<file path="config.mk">
export PLATFORM = asap7
export DESIGN_NAME = puf_eval_sched
export DESIGN_NICKNAME = d
export VERILOG_FILES = /design/src/rtl/puf_eval_sched.sv
export SDC_FILE = /design/constraint.sdc
export NUM_CORES = 1
export LEC_CHECK = 0
export BUFFER_PORTS_ARGS = -buffer_cell BUFx2_ASAP7_75t_R
export CORE_MARGIN = 0.75
export CORE_UTILIZATION = 25
export CORNER = TC
export DETAILED_ROUTE_END_ITERATION = 12
export GPL_TIMING_DRIVEN = 0
export PLACE_DENSITY = 0.56
export SYNTH_ARGS = -nofsm -noshare
export SYNTH_HDL_FRONTEND = slang
export SYNTH_SLANG_ARGS = --single-unit
</file>
<file path="constraint.sdc">
# times in ps, capacitances in fF
create_clock -name clk -period 290 [get_ports clk]
set_input_delay 58 -clock clk [delete_from_list [all_inputs] [get_ports clk]]
set_output_delay 58 -clock clk [all_outputs]
set_load 2 [all_outputs]
</file>
<file path="src/rtl/puf_eval_sched.sv">
// puf_eval_sched -- evaluation scheduler for the arbiter-PUF array.
//
// Accepts one challenge at a time over a valid/ready handshake and drives the
// array through clear, launch (arm), settle and capture phases. It then returns
// the captured response word, tagged with a wrapping sequence number.
//
// Optional build macro: PUF_MAJ_VOTE_EN
//   When defined, each challenge is evaluated three times. The response is the
//   bitwise majority of the three captures.
//
// Ports:
//   clk, rst_n              clock, asynchronous active-low reset
//   cfg_en                  scheduler enable (gates new acceptance only)
//   cfg_settle[CNT_W]       settle cycles after launch (0 behaves as 1)
//   chal_valid/ready/data   challenge input handshake
//   puf_chal, puf_clr,
//   puf_arm                 array control: applied challenge, clear, launch
//   puf_rsp[PUF_N]          synchronised arbiter outputs
//   rsp_valid/ready/data,
//   rsp_tag                 response output handshake with sequence tag
//   busy                    high whenever the scheduler is not idle
module puf_eval_sched #(
  parameter int CHAL_W = 24,
  parameter int PUF_N  = 16,
  parameter int CNT_W  = 5,
  parameter int TAG_W  = 8
) (
  input  logic              clk,
  input  logic              rst_n,
  input  logic              cfg_en,
  input  logic [CNT_W-1:0]  cfg_settle,
  input  logic              chal_valid,
  input  logic [CHAL_W-1:0] chal_data,
  output logic              chal_ready,
  output logic [CHAL_W-1:0] puf_chal,
  output logic              puf_clr,
  output logic              puf_arm,
  input  logic [PUF_N-1:0]  puf_rsp,
  output logic              rsp_valid,
  output logic [PUF_N-1:0]  rsp_data,
  output logic [TAG_W-1:0]  rsp_tag,
  input  logic              rsp_ready,
  output logic              busy
);

  localparam logic [2:0] IDLE    = 3'd0;
  localparam logic [2:0] CLEAR   = 3'd1;
  localparam logic [2:0] ARM     = 3'd2;
  localparam logic [2:0] SETTLE  = 3'd3;
  localparam logic [2:0] CAPTURE = 3'd4;
  localparam logic [2:0] RESP    = 3'd5;

  localparam logic [CNT_W-1:0] CNT_ONE = {{(CNT_W-1){1'b0}}, 1'b1};

  logic [2:0]       state;
  logic [CNT_W-1:0] cnt;

`ifdef PUF_MAJ_VOTE_EN
  logic [1:0]       eval_cnt;
  logic [PUF_N-1:0] samp0;
  logic [PUF_N-1:0] samp1;
`endif

  // Control outputs decode directly from state, so an asynchronous reset
  // clears them in the same cycle. chal_ready is also gated by rst_n.
  // Without that gate it would follow cfg_en while reset is held.
  assign chal_ready = rst_n & cfg_en & (state == IDLE);
  assign puf_clr    = (state == CLEAR);
  assign puf_arm    = (state == ARM);
  assign rsp_valid  = (state == RESP);
  assign busy       = (state != IDLE);

  always_ff @(posedge clk or negedge rst_n) begin
    if (!rst_n) begin
      state    <= IDLE;
      cnt      <= '0;
      puf_chal <= '0;
      rsp_data <= '0;
      rsp_tag  <= '0;
`ifdef PUF_MAJ_VOTE_EN
      eval_cnt <= '0;
      samp0    <= '0;
      samp1    <= '0;
`endif
    end else begin
      case (state)
        IDLE: begin
          if (chal_valid && chal_ready) begin
            puf_chal <= chal_data;
`ifdef PUF_MAJ_VOTE_EN
            eval_cnt <= '0;
`endif
            state    <= CLEAR;
          end
        end
        CLEAR: state <= ARM;
        ARM: begin
          cnt   <= (cfg_settle == '0) ? CNT_ONE : cfg_settle;
          state <= SETTLE;
        end
        SETTLE: begin
          // Counter starts at S and leaves at 1, giving exactly S cycles here.
          cnt <= cnt - CNT_ONE;
          if (cnt == CNT_ONE) state <= CAPTURE;
        end
        CAPTURE: begin
`ifdef PUF_MAJ_VOTE_EN
          case (eval_cnt)
            2'd0:    samp0 <= puf_rsp;
            2'd1:    samp1 <= puf_rsp;
            default: rsp_data <= (samp0 & samp1) | (samp0 & puf_rsp) |
                                 (samp1 & puf_rsp);
          endcase
          eval_cnt <= eval_cnt + 2'd1;
          state    <= (eval_cnt == 2'd2) ? RESP : CLEAR;
`else
          rsp_data <= puf_rsp;
          state    <= RESP;
`endif
        end
        RESP: begin
          if (rsp_ready) begin
            rsp_tag <= rsp_tag + 1'b1;
            state   <= IDLE;
          end
        end
        default: state <= IDLE;
      endcase
    end
  end

endmodule

</file>
Word-level counts from Yosys, hierarchy flattened
Cells that the tools add are included. W data, S select, Z words.

Reduce and logical (&&, ||, !) cells: 8. Bitwise logic cells: 2. Add/sub/neg operators: 2. Muxes and demuxes: 6. Equal/unequal tests: 9.

Operators with widths (count): $pmux W3 S6 (1); $pmux W5 S2 (1); $mux W3 (3); $add A8 B1 Y8 const B (1); $eq A3 B2 Y1 const B (2); $eq A3 B3 Y1 const B (2); $eq A5 B1 Y1 const B (1); $logic_not A5 Y1 (1); $mux W5 (1); $sub A5 B1 Y5 const B (1); $ne A2 B1 Y1 const B (2); $reduce_and A2 Y1 (2); $eq A3 B1 Y1 const B (1); $logic_not A3 Y1 (1); $reduce_and A3 Y1 (1); $reduce_bool A3 Y1 (1); $and A1 B1 Y1 (2); $ne A2 B2 Y1 const B (1); $reduce_bool A2 Y1 (1); $logic_and A1 B1 Y1 (1).

Bits in registers: 56. Word-level logic and storage cells: 32. Output and inout port bits: 53. Input port bits: 50.

Longest topological paths before layout
Gate-level depths: netlist of run 1.

Depth after elaboration: 5. Mapped depth: 6.

Worst setup path before layout of run 1
Ideal clock, no wire load.

Kind: register -> register. Start point: register state[1]. End point: register rsp_tag[7]. Setup slack: 48.4 ps. Data required time: 263.8 ps. Buffers on the path: 2. Clock period less this slack: 241.6 ps. Setup time: 26.2 ps. Stages on the path, launching flop included: 7. Data arrival time: 215.4 ps. Cell sequence: DFFASRHQNx1 -> BUFx6f -> INVx5 -> OR5x1 -> BUFx6f -> OR5x1 -> XNOR2x1.

Longest elaborated chain between the ends: 2.

RTL lines: from (decl) (line 55) `logic [2:0] state;`; from (signal assigned) (line 75) `state <= IDLE;`; from (signal assigned) (line 93) `state <= CLEAR;`; from (signal assigned) (line 96) `CLEAR: state <= ARM;`; $eq A3 B3 Y1 (line 86) `case (state)`; $reduce_and A2 Y1 (no source line); to (signal assigned) (line 123) `rsp_tag <= rsp_tag + 1'b1;`; to (decl) (line 41) `output logic [TAG_W-1:0] rsp_tag,`.

Every way passes these cells. A chain may end at the register's enable or synchronous reset.

Worst setup path in the final report of run 1
Start point: register state[1]. End point: output chal_ready.

Longest elaborated chain between the ends: 2.

RTL lines: $logic_not A3 Y1 (line 67) `assign chal_ready = rst_n & cfg_en & (state == IDLE);`; $and A1 B1 Y1 (line 67); to (decl) (line 34) `output logic chal_ready,`.

Every way passes these cells.

==> impl_metrics.py, run 1 <==
metrics = {
    "floorplan": {
        "core_um2": 149.6,
        "die_area_um2": 191.3,
        "die_h_um": 13.83,
        "ioPinCount": 103,
        "initial_core_util_pct": 25.41,
        "die_w_um": 13.83,
        "num_rows": 45,
    },
    "cells_and_area": {
        "num-fill-cells": 748,
        "nets": 482,
        "design_area_um2": 51.92,
        "antenna_cells": 0,
        "multi_input_area_um2": 13.28,
        "instances_no_fill": 523,
        "layout_common_cells": "BUFx2 (105), DFFASRHQNx1 (56), TIEHIx1 (56)",
        "layout-drive-gt1-share_pct": 32.79,
        "regArea_um2": 21.23,
        "fin_util_pct": 34.71,
        "area.growth.synth_to_final_pct": 36.59,
        "final_common_cell": "BUFx2",
    },
    "synthesis": {
        "synth_area_leaders": "DFFASRHQNx1 (56%), AO21x1 (12%), NOR2x1 (9.7%)",
        "ys_seq_area_share_pct": 55.85,
        "netlist_area_um2": 38.01,
        "synth.avg_cell_area_um2": 0.1440,
        "synth_top_area_cell": "DFFASRHQNx1",
        "ys_types": 26,
        "synth.top_cell.area_share_pct": 55.85,
        "yosys_warnings": 1,
        "synthArstFlopShare_pct": 100.0,
        "ys_ff_latch": 56,
        "synthCells": 264,
        "synth_ff_type": "DFFASRHQNx1",
    },
    "sta": {
        "finalHoldViolations": 0,
        "worst_slack_ps": 8.930,
        "setup-tns-final_ps": 0,
        "rsz0062_at_grt": "false",
        "fin_crit_ps": 281.1,
        "slew_violations": 0,
        "finalClockSkew_ps": 3.510,
        "hold_slack_ps": 13.82,
        "setup_viol": 0,
        "period_share_pct": 96.92,
        "max_freq_mhz": 3558,
        "tightest_slew_ps": 139.4,
        "slew_headroom_pct": 56.44,
    },
    "worst_setup_path": {
        "cp-end-kind": "output pin",
        "crit_buf_inv": 2,
        "cp.depth": 4,
        "reg2reg_depth": 5,
        "criticalPathCategory": "reg -> out",
        "worstReg2RegStart": "state[0]",
        "path_max_fanout": 9,
        "cp_slowest_stage_delay_ps": 63,
        "crit_path_cell_trace": "BUFx6f > AND3x4 > AND3x1 > BUFx3",
        "crit_arrival_ps": 223,
        "slowest_stage": "DFFASRHQNx1",
        "path_delay_family": "flip-flops",
        "crit_path_start": "state[1]",
        "startpoint_type": "flip-flop",
        "worstPathRequired_ps": 232,
    },
    "power_and_ir_drop": {
        "p_clk_share_pct": 12.3,
        "switchingPower_mw": 0.3485,
        "seq_power_share_pct": 42.6,
        "powerDensity_nw_per_um2": 18620,
        "p_int_mw": 0.6183,
        "p_leak_nw": 35.56,
        "p_comb_share_pct": 45.1,
        "p_total_mw": 0.9669,
        "p_sw_share_pct": 36.05,
        "peakVddDrop_v": 0.002782,
    },
    "placement": {
        "dp_slack_ps": -96.60,
        "routabilityCongestion": 0.5487,
        "dp.cells": 511,
        "hpwl_um": 604.1,
        "place_area_um2": 50.48,
        "port_buffers": 102,
    },
    "route": {
        "antenna_left": 0,
        "routed_wirelength_um": 808,
        "wire_per_inst_um": 1.545,
        "drc": 0,
        "drtIter0Drc": 35,
        "avgViaCountPerCell": 5.476,
        "num_vias": 2864,
        "drtPass1Iterations": 4,
    },
    "clocking": {
        "insertion_delay_ps": 59,
        "cts_sinks": 56,
        "cts_buffer_depth": 2,
        "cts_tree": "built",
        "cts-root-buf": "BUFx4",
        "cts.reportedPaths.clkPinSlew_ps": 29,
        "ctsHoldBuffers": 0,
        "cts_buffers": 5,
        "htree_levels": 2,
    },
    "global_routing": {
        "grt_pass1_vias": 2848,
        "grt_max_degree": 59,
        "grt-ovfl-total": 0,
        "grtUsageTotal_pct": 5.282,
        "grt_pass1_wl_mm": 1.305,
    },
    "run_status": {
        "status": "complete, no violations",
    },
    "min_path": {
        "holdPathStages": 2,
        "worstHoldStart": "chal_data[13]",
        "hold_class": "in -> reg",
    },
    "job": {
        "drv_cap": 0,
    },
}
-- flip-flops by register name, summed over array words and instances (netlist names) --
name / cells
puf_chal: 24
rsp_tag: 8
state: 3
cnt: 5
rsp_data: 16
-- synthesized netlist by cell type, types with 2 or more instances --
master and n:
NAND2x1 4, OR3x1 4, BUFx6f 2, XNOR2x2 3
BUFx3 6, NOR2x1 42, OR5x1 2, XNOR2x1 2
AND2x2 7, AO21x1 50, INVx1 54, OAI21x1 2
AO32x1 2, BUFx2 4, OR4x1 2, AOI21x1 2
AND3x1 12, DFFASRHQNx1 56
-- final timing paths --
check,to,slack [ps]
worst min-delay path,puf_chal[13],14
worst max-delay path,chal_ready,9
max in group asynchronous,cnt[2],234
worst min register to register,rsp_tag[7],65
min in group asynchronous,puf_chal[13],19
worst max register to register,rsp_tag[7],27
-- final cells by class --
class	count	share of cell area [%]
multi-input cells	140	25.58
well taps	90	5.055
clock buffers	7	1.460
inverters	55	4.802
clock inverters	1	0.1685
plain buffers	12	2.247
repair buffers	106	15.08
tie cells	56	4.718
flip-flops and latches	56	40.89
-- power by group through the flow --
stage               sequential (mW)  clock, mW  combinational, mW
floorplan                     0.411          0              0.300
global placement              0.418          0              0.424
detailed placement            0.420          0              0.426
CTS                           0.411      0.124              0.432
global route                  0.418      0.131              0.460
finish                        0.412      0.119              0.436
-- cell families (layout without fill, tap and decap cells) --
kind of cell / count (synthesis) / after routing / share of synthesized area [%]
AO/OA/AOI/OAI: 61 / 61 / 15.15
XOR/XNOR: 5 / 5 / 2.186
buffers and inverters: 67 / 181 / 9.398
flip-flops: 56 / 56 / 55.85
other: 1 / 56 / 0.1151
AND/OR/NAND/NOR: 74 / 74 / 17.30
-- what timing repair did --
| item | in CTS | in global routing |
|---|---|---|
| gates cloned | 0 | 0 |
| endpoints found under the setup margin | 27 | 17 |
| setup buffers | 1 | 3 |
| pin swaps | 0 | 0 |
| resized for setup | 2 | 5 |
-- layer usage --
metal | vias to the layer above | global-route usage [%] | wire length, um
M7 | - | 0 | 0
M6 | 0 | 0 | 0
M5 | 0 | 1.820 | 34
M4 | 54 | 2.463 | 68
M3 | 160 | 9.890 | 367
M2 | 1552 | 11.79 | 337
M1 | 1098 | - | -
No activity file was read; power rests on OpenSTA's default activity.
==> run 2: changes to the inputs <==
==> constraint.sdc (replaced) <==
# times in ps, capacitances in fF
create_clock -name clk -period 340 [get_ports clk]
set_input_delay 68 -clock clk [delete_from_list [all_inputs] [get_ports clk]]
set_output_delay 68 -clock clk [all_outputs]
set_load 2 [all_outputs]
==> impl_metrics.py, run 2 (synthesis results as in run 1) <==
metrics = {
    "run_status": {
        "status": "complete, no violations",
    },
    "worst_setup_path": {
        "worstReg2RegStart": "state[1]",
        "reg2reg_slack_ps": 80,
        "path_max_fanout": 6,
        "r2r-end": "puf_chal[18]",
        "criticalPathCategory": "reg -> out",
        "cp-end-kind": "output pin",
        "worstPathRequired_ps": 272,
        "crit_arrival_ps": 237,
        "startpoint_type": "flip-flop",
        "reg2reg_depth": 6,
    },
    "clocking": {
        "post-cts-setup-buffers": 0,
        "cts-root-buf": "BUFx4",
        "cts.reportedPaths.clkPinSlew_ps": 29,
        "ctsHoldBuffers": 0,
        "cts_buffers": 5,
        "cts_tree": "built",
        "insertion_delay_ps": 59,
        "cts_buffer_depth": 2,
        "cts_resized": 0,
        "htree_levels": 2,
        "cts_sinks": 56,
    },
    "route": {
        "drc": 0,
        "wire_per_inst_um": 1.539,
        "drtPass1Iterations": 4,
        "num_vias": 2817,
        "avgViaCountPerCell": 5.428,
        "drtIter0Drc": 48,
        "antenna_left": 0,
        "routed_wirelength_um": 799,
    },
    "cells_and_area": {
        "reg_top3": "puf_chal (24), rsp_data (16), rsp_tag (8)",
        "area.growth.synth_to_final_pct": 35.06,
        "largest_reg_flops": 24,
        "final_common_cell": "BUFx2",
        "layout-drive-gt1-share_pct": 31.47,
        "layout_common_cells": "BUFx2 (106), DFFASRHQNx1 (56), TIEHIx1 (56)",
        "nets": 478,
        "fin_util_pct": 34.32,
        "largest_register": "puf_chal",
        "antenna_cells": 0,
    },
    "placement": {
        "hpwl_um": 604.1,
        "port_buffers": 102,
        "dp_slack_ps": -56.60,
        "routabilityCongestion": 0.5487,
    },
    "min_path": {
        "worstHoldStart": "chal_data[13]",
        "min_to": "puf_chal[13]",
        "hold_class": "in -> reg",
        "holdPathStages": 2,
    },
    "floorplan": {
        "num_rows": 45,
        "ioPinCount": 103,
        "die_h_um": 13.83,
        "core_um2": 149.6,
        "die_w_um": 13.83,
        "die_area_um2": 191.3,
        "initial_core_util_pct": 25.41,
    },
    "global_routing": {
        "grt_pass1_wl_mm": 1.300,
        "grt_pass1_vias": 2847,
        "grtUsageTotal_pct": 5.260,
        "grt-ovfl-total": 0,
        "grt_max_degree": 59,
    },
    "sta": {
        "fin_crit_ps": 304.7,
        "setup_viol": 0,
        "tightest_slew_ps": 176.8,
        "hold_slack_ps": 23.82,
        "max_freq_mhz": 3282,
        "worst_slack_ps": 35.29,
        "rsz0062_at_grt": "false",
        "period_share_pct": 89.62,
        "finalClockSkew_ps": 3.613,
        "slew_headroom_pct": 44.75,
        "finalHoldViolations": 0,
        "setup-tns-final_ps": 0,
        "slew_violations": 0,
    },
    "power_and_ir_drop": {
        "peakVddDrop_v": 0.002364,
        "p_total_mw": 0.8147,
        "powerDensity_nw_per_um2": 15870,
        "p_leak_nw": 34.42,
    },
    "job": {
        "drv_cap": 0,
    },
}
run 2: power by group:
part / switching (mW) / internal, mW / leakage, nW
clock network: 0.0600 / 0.0410 / 1.01
registers: 0.0613 / 0.290 / 9.56
logic: 0.172 / 0.190 / 23.9
run 2: cell type report:
type | instances | area (um2)
well taps | 90 | 2.624
flip-flops and latches | 56 | 21.23
plain buffers | 12 | 1.108
clock inverters | 1 | 0.08748
inverters | 55 | 2.464
tie cells | 56 | 2.449
multi-input cells | 140 | 13.17
fillers | 746 | 98.25
repair buffers | 102 | 7.450
clock buffers | 7 | 0.7582
run 2: through the flow:
stage,instance area (um2),std cells
after floorplan,40.42,319
after global placement,50.48,511
after detailed placement,50.48,511
after CTS,51.32,519
after global routing,51.34,519
final,51.34,519
run 2: worst max-delay path by stage:
stage,startpoint,endpoint,slack [ps],cells after the start
6_report,state[0],rsp_valid,35,3
5_1_grt,state[0],rsp_valid,24,3
4_1_cts,rst_n,chal_ready,0.4,3
3_5_place_dp,rst_n,puf_chal[17],-57,6
3_3_place_gp,rst_n,puf_chal[18],-54,6
2_1_floorplan,state[1],rsp_tag[7],98,6
run 2: worst max-delay path: stages (launching register included):
cell and delay [ps]:
DFFASRHQNx1 81, INVx1 38, AND3x1 34, BUFx2 24
run 2: routing by layer:
layer  global-route usage [%]  routed length, um  vias to the layer above
M1                          -                  -                     1090
M2                      11.64                334                     1522
M3                      9.922                364                      151
M4                      2.463                 65                       54
M5                      1.820                 34                        0
M6                          0                  0                        0
M7                          0                  0                        -
==> run 3: changes to the inputs <==
--- a/config.mk
+++ b/config.mk
@@ -5,7 +5,7 @@
 export SDC_FILE = /design/constraint.sdc
 export NUM_CORES = 1
 export LEC_CHECK = 0
-export BUFFER_PORTS_ARGS = -buffer_cell BUFx2_ASAP7_75t_R
+export BUFFER_PORTS_ARGS = -buffer_cell BUFx3_ASAP7_75t_R
 export CORE_MARGIN = 0.75
 export CORE_UTILIZATION = 25
 export CORNER = TC
==> impl_metrics.py, run 3 (synthesis results as in run 1) <==
metrics = {
    "route": {
        "drtIter0Drc": 39,
        "num_vias": 2843,
        "avgViaCountPerCell": 5.478,
        "antenna_left": 0,
        "drc": 0,
        "drtPass1Iterations": 2,
        "wire_per_inst_um": 1.534,
        "m4WireLength_um": 72,
        "routed_wirelength_um": 796,
        "drt-m2-wl_um": 320,
        "wl_m3_um": 366,
    },
    "cells_and_area": {
        "num-fill-cells": 736,
        "antenna_cells": 0,
        "nets": 478,
        "largest_reg_flops": 24,
        "layout_common_cells": "BUFx3 (108), DFFASRHQNx1 (56), TIEHIx1 (56)",
        "regArea_um2": 21.23,
        "largest_register": "puf_chal",
        "reg_top3": "puf_chal (24), rsp_data (16), rsp_tag (8)",
        "layout-drive-gt1-share_pct": 31.47,
        "design_area_um2": 52.81,
        "area.growth.synth_to_final_pct": 38.93,
        "final_common_cell": "BUFx3",
        "multi_input_area_um2": 13.17,
    },
    "sta": {
        "max_freq_mhz": 3314,
        "tightest_slew_ps": 177.5,
        "fin_crit_ps": 301.7,
        "rsz0062_at_grt": "false",
        "finalHoldViolations": 0,
        "finalClockSkew_ps": 3.217,
        "period_share_pct": 88.75,
        "setup_viol": 0,
        "slew_violations": 0,
        "worst_slack_ps": 38.25,
        "slew_headroom_pct": 44.54,
    },
    "worst_setup_path": {
        "worstReg2RegStart": "state[1]",
        "cp-end-kind": "output pin",
        "reg2reg_slack_ps": 82,
        "reg2reg_depth": 6,
        "path_max_fanout": 6,
        "worstPathRequired_ps": 272,
        "startpoint_type": "flip-flop",
        "r2r-end": "puf_chal[18]",
        "crit_arrival_ps": 234,
        "criticalPathCategory": "reg -> out",
    },
    "power_and_ir_drop": {
        "peakVddDrop_v": 0.002682,
        "powerDensity_nw_per_um2": 15980,
        "p_total_mw": 0.8441,
        "p_leak_nw": 38.47,
    },
    "clocking": {
        "htree_levels": 2,
        "cts_resized": 0,
        "cts_buffers": 5,
        "cts-root-buf": "BUFx4",
        "insertion_delay_ps": 60,
        "cts_buffer_depth": 2,
        "cts_sinks": 56,
        "ctsHoldBuffers": 0,
        "cts.reportedPaths.clkPinSlew_ps": 30,
        "post-cts-setup-buffers": 0,
        "cts_tree": "built",
    },
    "placement": {
        "port_buffers": 102,
        "hpwl_um": 608.3,
        "place_area_um2": 51.96,
        "routabilityCongestion": 0.5427,
        "dp_slack_ps": -12.85,
    },
    "global_routing": {
        "grt_max_degree": 59,
        "grt_pass1_wl_mm": 1.296,
        "grtUsageTotal_pct": 5.220,
        "grt-ovfl-total": 0,
        "grt_pass1_vias": 2836,
    },
    "floorplan": {
        "die_w_um": 13.83,
        "die_h_um": 13.83,
        "ioPinCount": 103,
        "die_area_um2": 191.3,
        "core_um2": 149.6,
        "num_rows": 45,
        "initial_core_util_pct": 25.41,
    },
    "job": {
        "drv_cap": 0,
    },
    "min_path": {
        "min_to": "rsp_data[7]",
        "hold_class": "in -> reg",
        "worstHoldStart": "puf_rsp[7]",
        "holdPathStages": 2,
    },
    "run_status": {
        "status": "complete, no violations",
    },
}
==> run 3: changes by cell type in the layout (fill, tap and decap cells not counted) <==
cell   change
BUFx3    +101
BUFx2    -101
==> run 3: critical path: stages, from the launching register on <==
cell	delay (ps)
DFFASRHQNx1	80
INVx1	37
AND3x1	34
BUFx3	22
==> run 3: stage by stage <==
stage	util, %	TNS, ps	hold WS, ps	cells
finish	35.30	0	21.65	519
detailed placement	34.74	-213.7	67.07	511
CTS	35.30	0	19.87	519
global route	35.30	0	15.94	519
global placement	34.74	-208.1	66.25	511
floorplan	-	0	46.84	319
==> run 3: final cells by class <==
type | count | area share (%)
plain buffers | 12 | 2.098
clock buffers | 7 | 1.436
repair buffers | 102 | 16.90
well taps | 90 | 4.970
clock inverters | 1 | 0.1657
inverters | 55 | 4.666
flip-flops and latches | 56 | 40.20
multi-input cells | 140 | 24.93
tie cells | 56 | 4.638
==> run 3: per-layer routing <==
| layer | up-vias | GRT usage [%] | share of wire (%) |
|---|---|---|---|
| M6 | 0 | 0 | 0 |
| M3 | 176 | 9.826 | 46 |
| M5 | 0 | 1.950 | 4.5 |
| M2 | 1525 | 11.41 | 40 |
| M4 | 54 | 2.484 | 9.0 |
| M7 | - | 0 | 0 |
| M1 | 1088 | - | - |
==> run 3: how the worst max path moves through the flow <==
stage,slack [ps],endpoint,startpoint,cells after the start
2_1_floorplan,98,rsp_tag[7],state[1],6
3_3_place_gp,-12,puf_chal[18],rst_n,6
3_5_place_dp,-13,puf_chal[7],rst_n,6
4_1_cts,35,rsp_valid,state[0],3
5_1_grt,27,rsp_valid,state[0],3
6_report,38,rsp_valid,state[0],3
==> run 3: power by group <==
group          switching (mW)  internal (mW)  leakage (nW)
logic                   0.173          0.218          27.9
registers              0.0614          0.290          9.56
clock network          0.0600         0.0410          1.01
total                   0.295          0.549          38.5
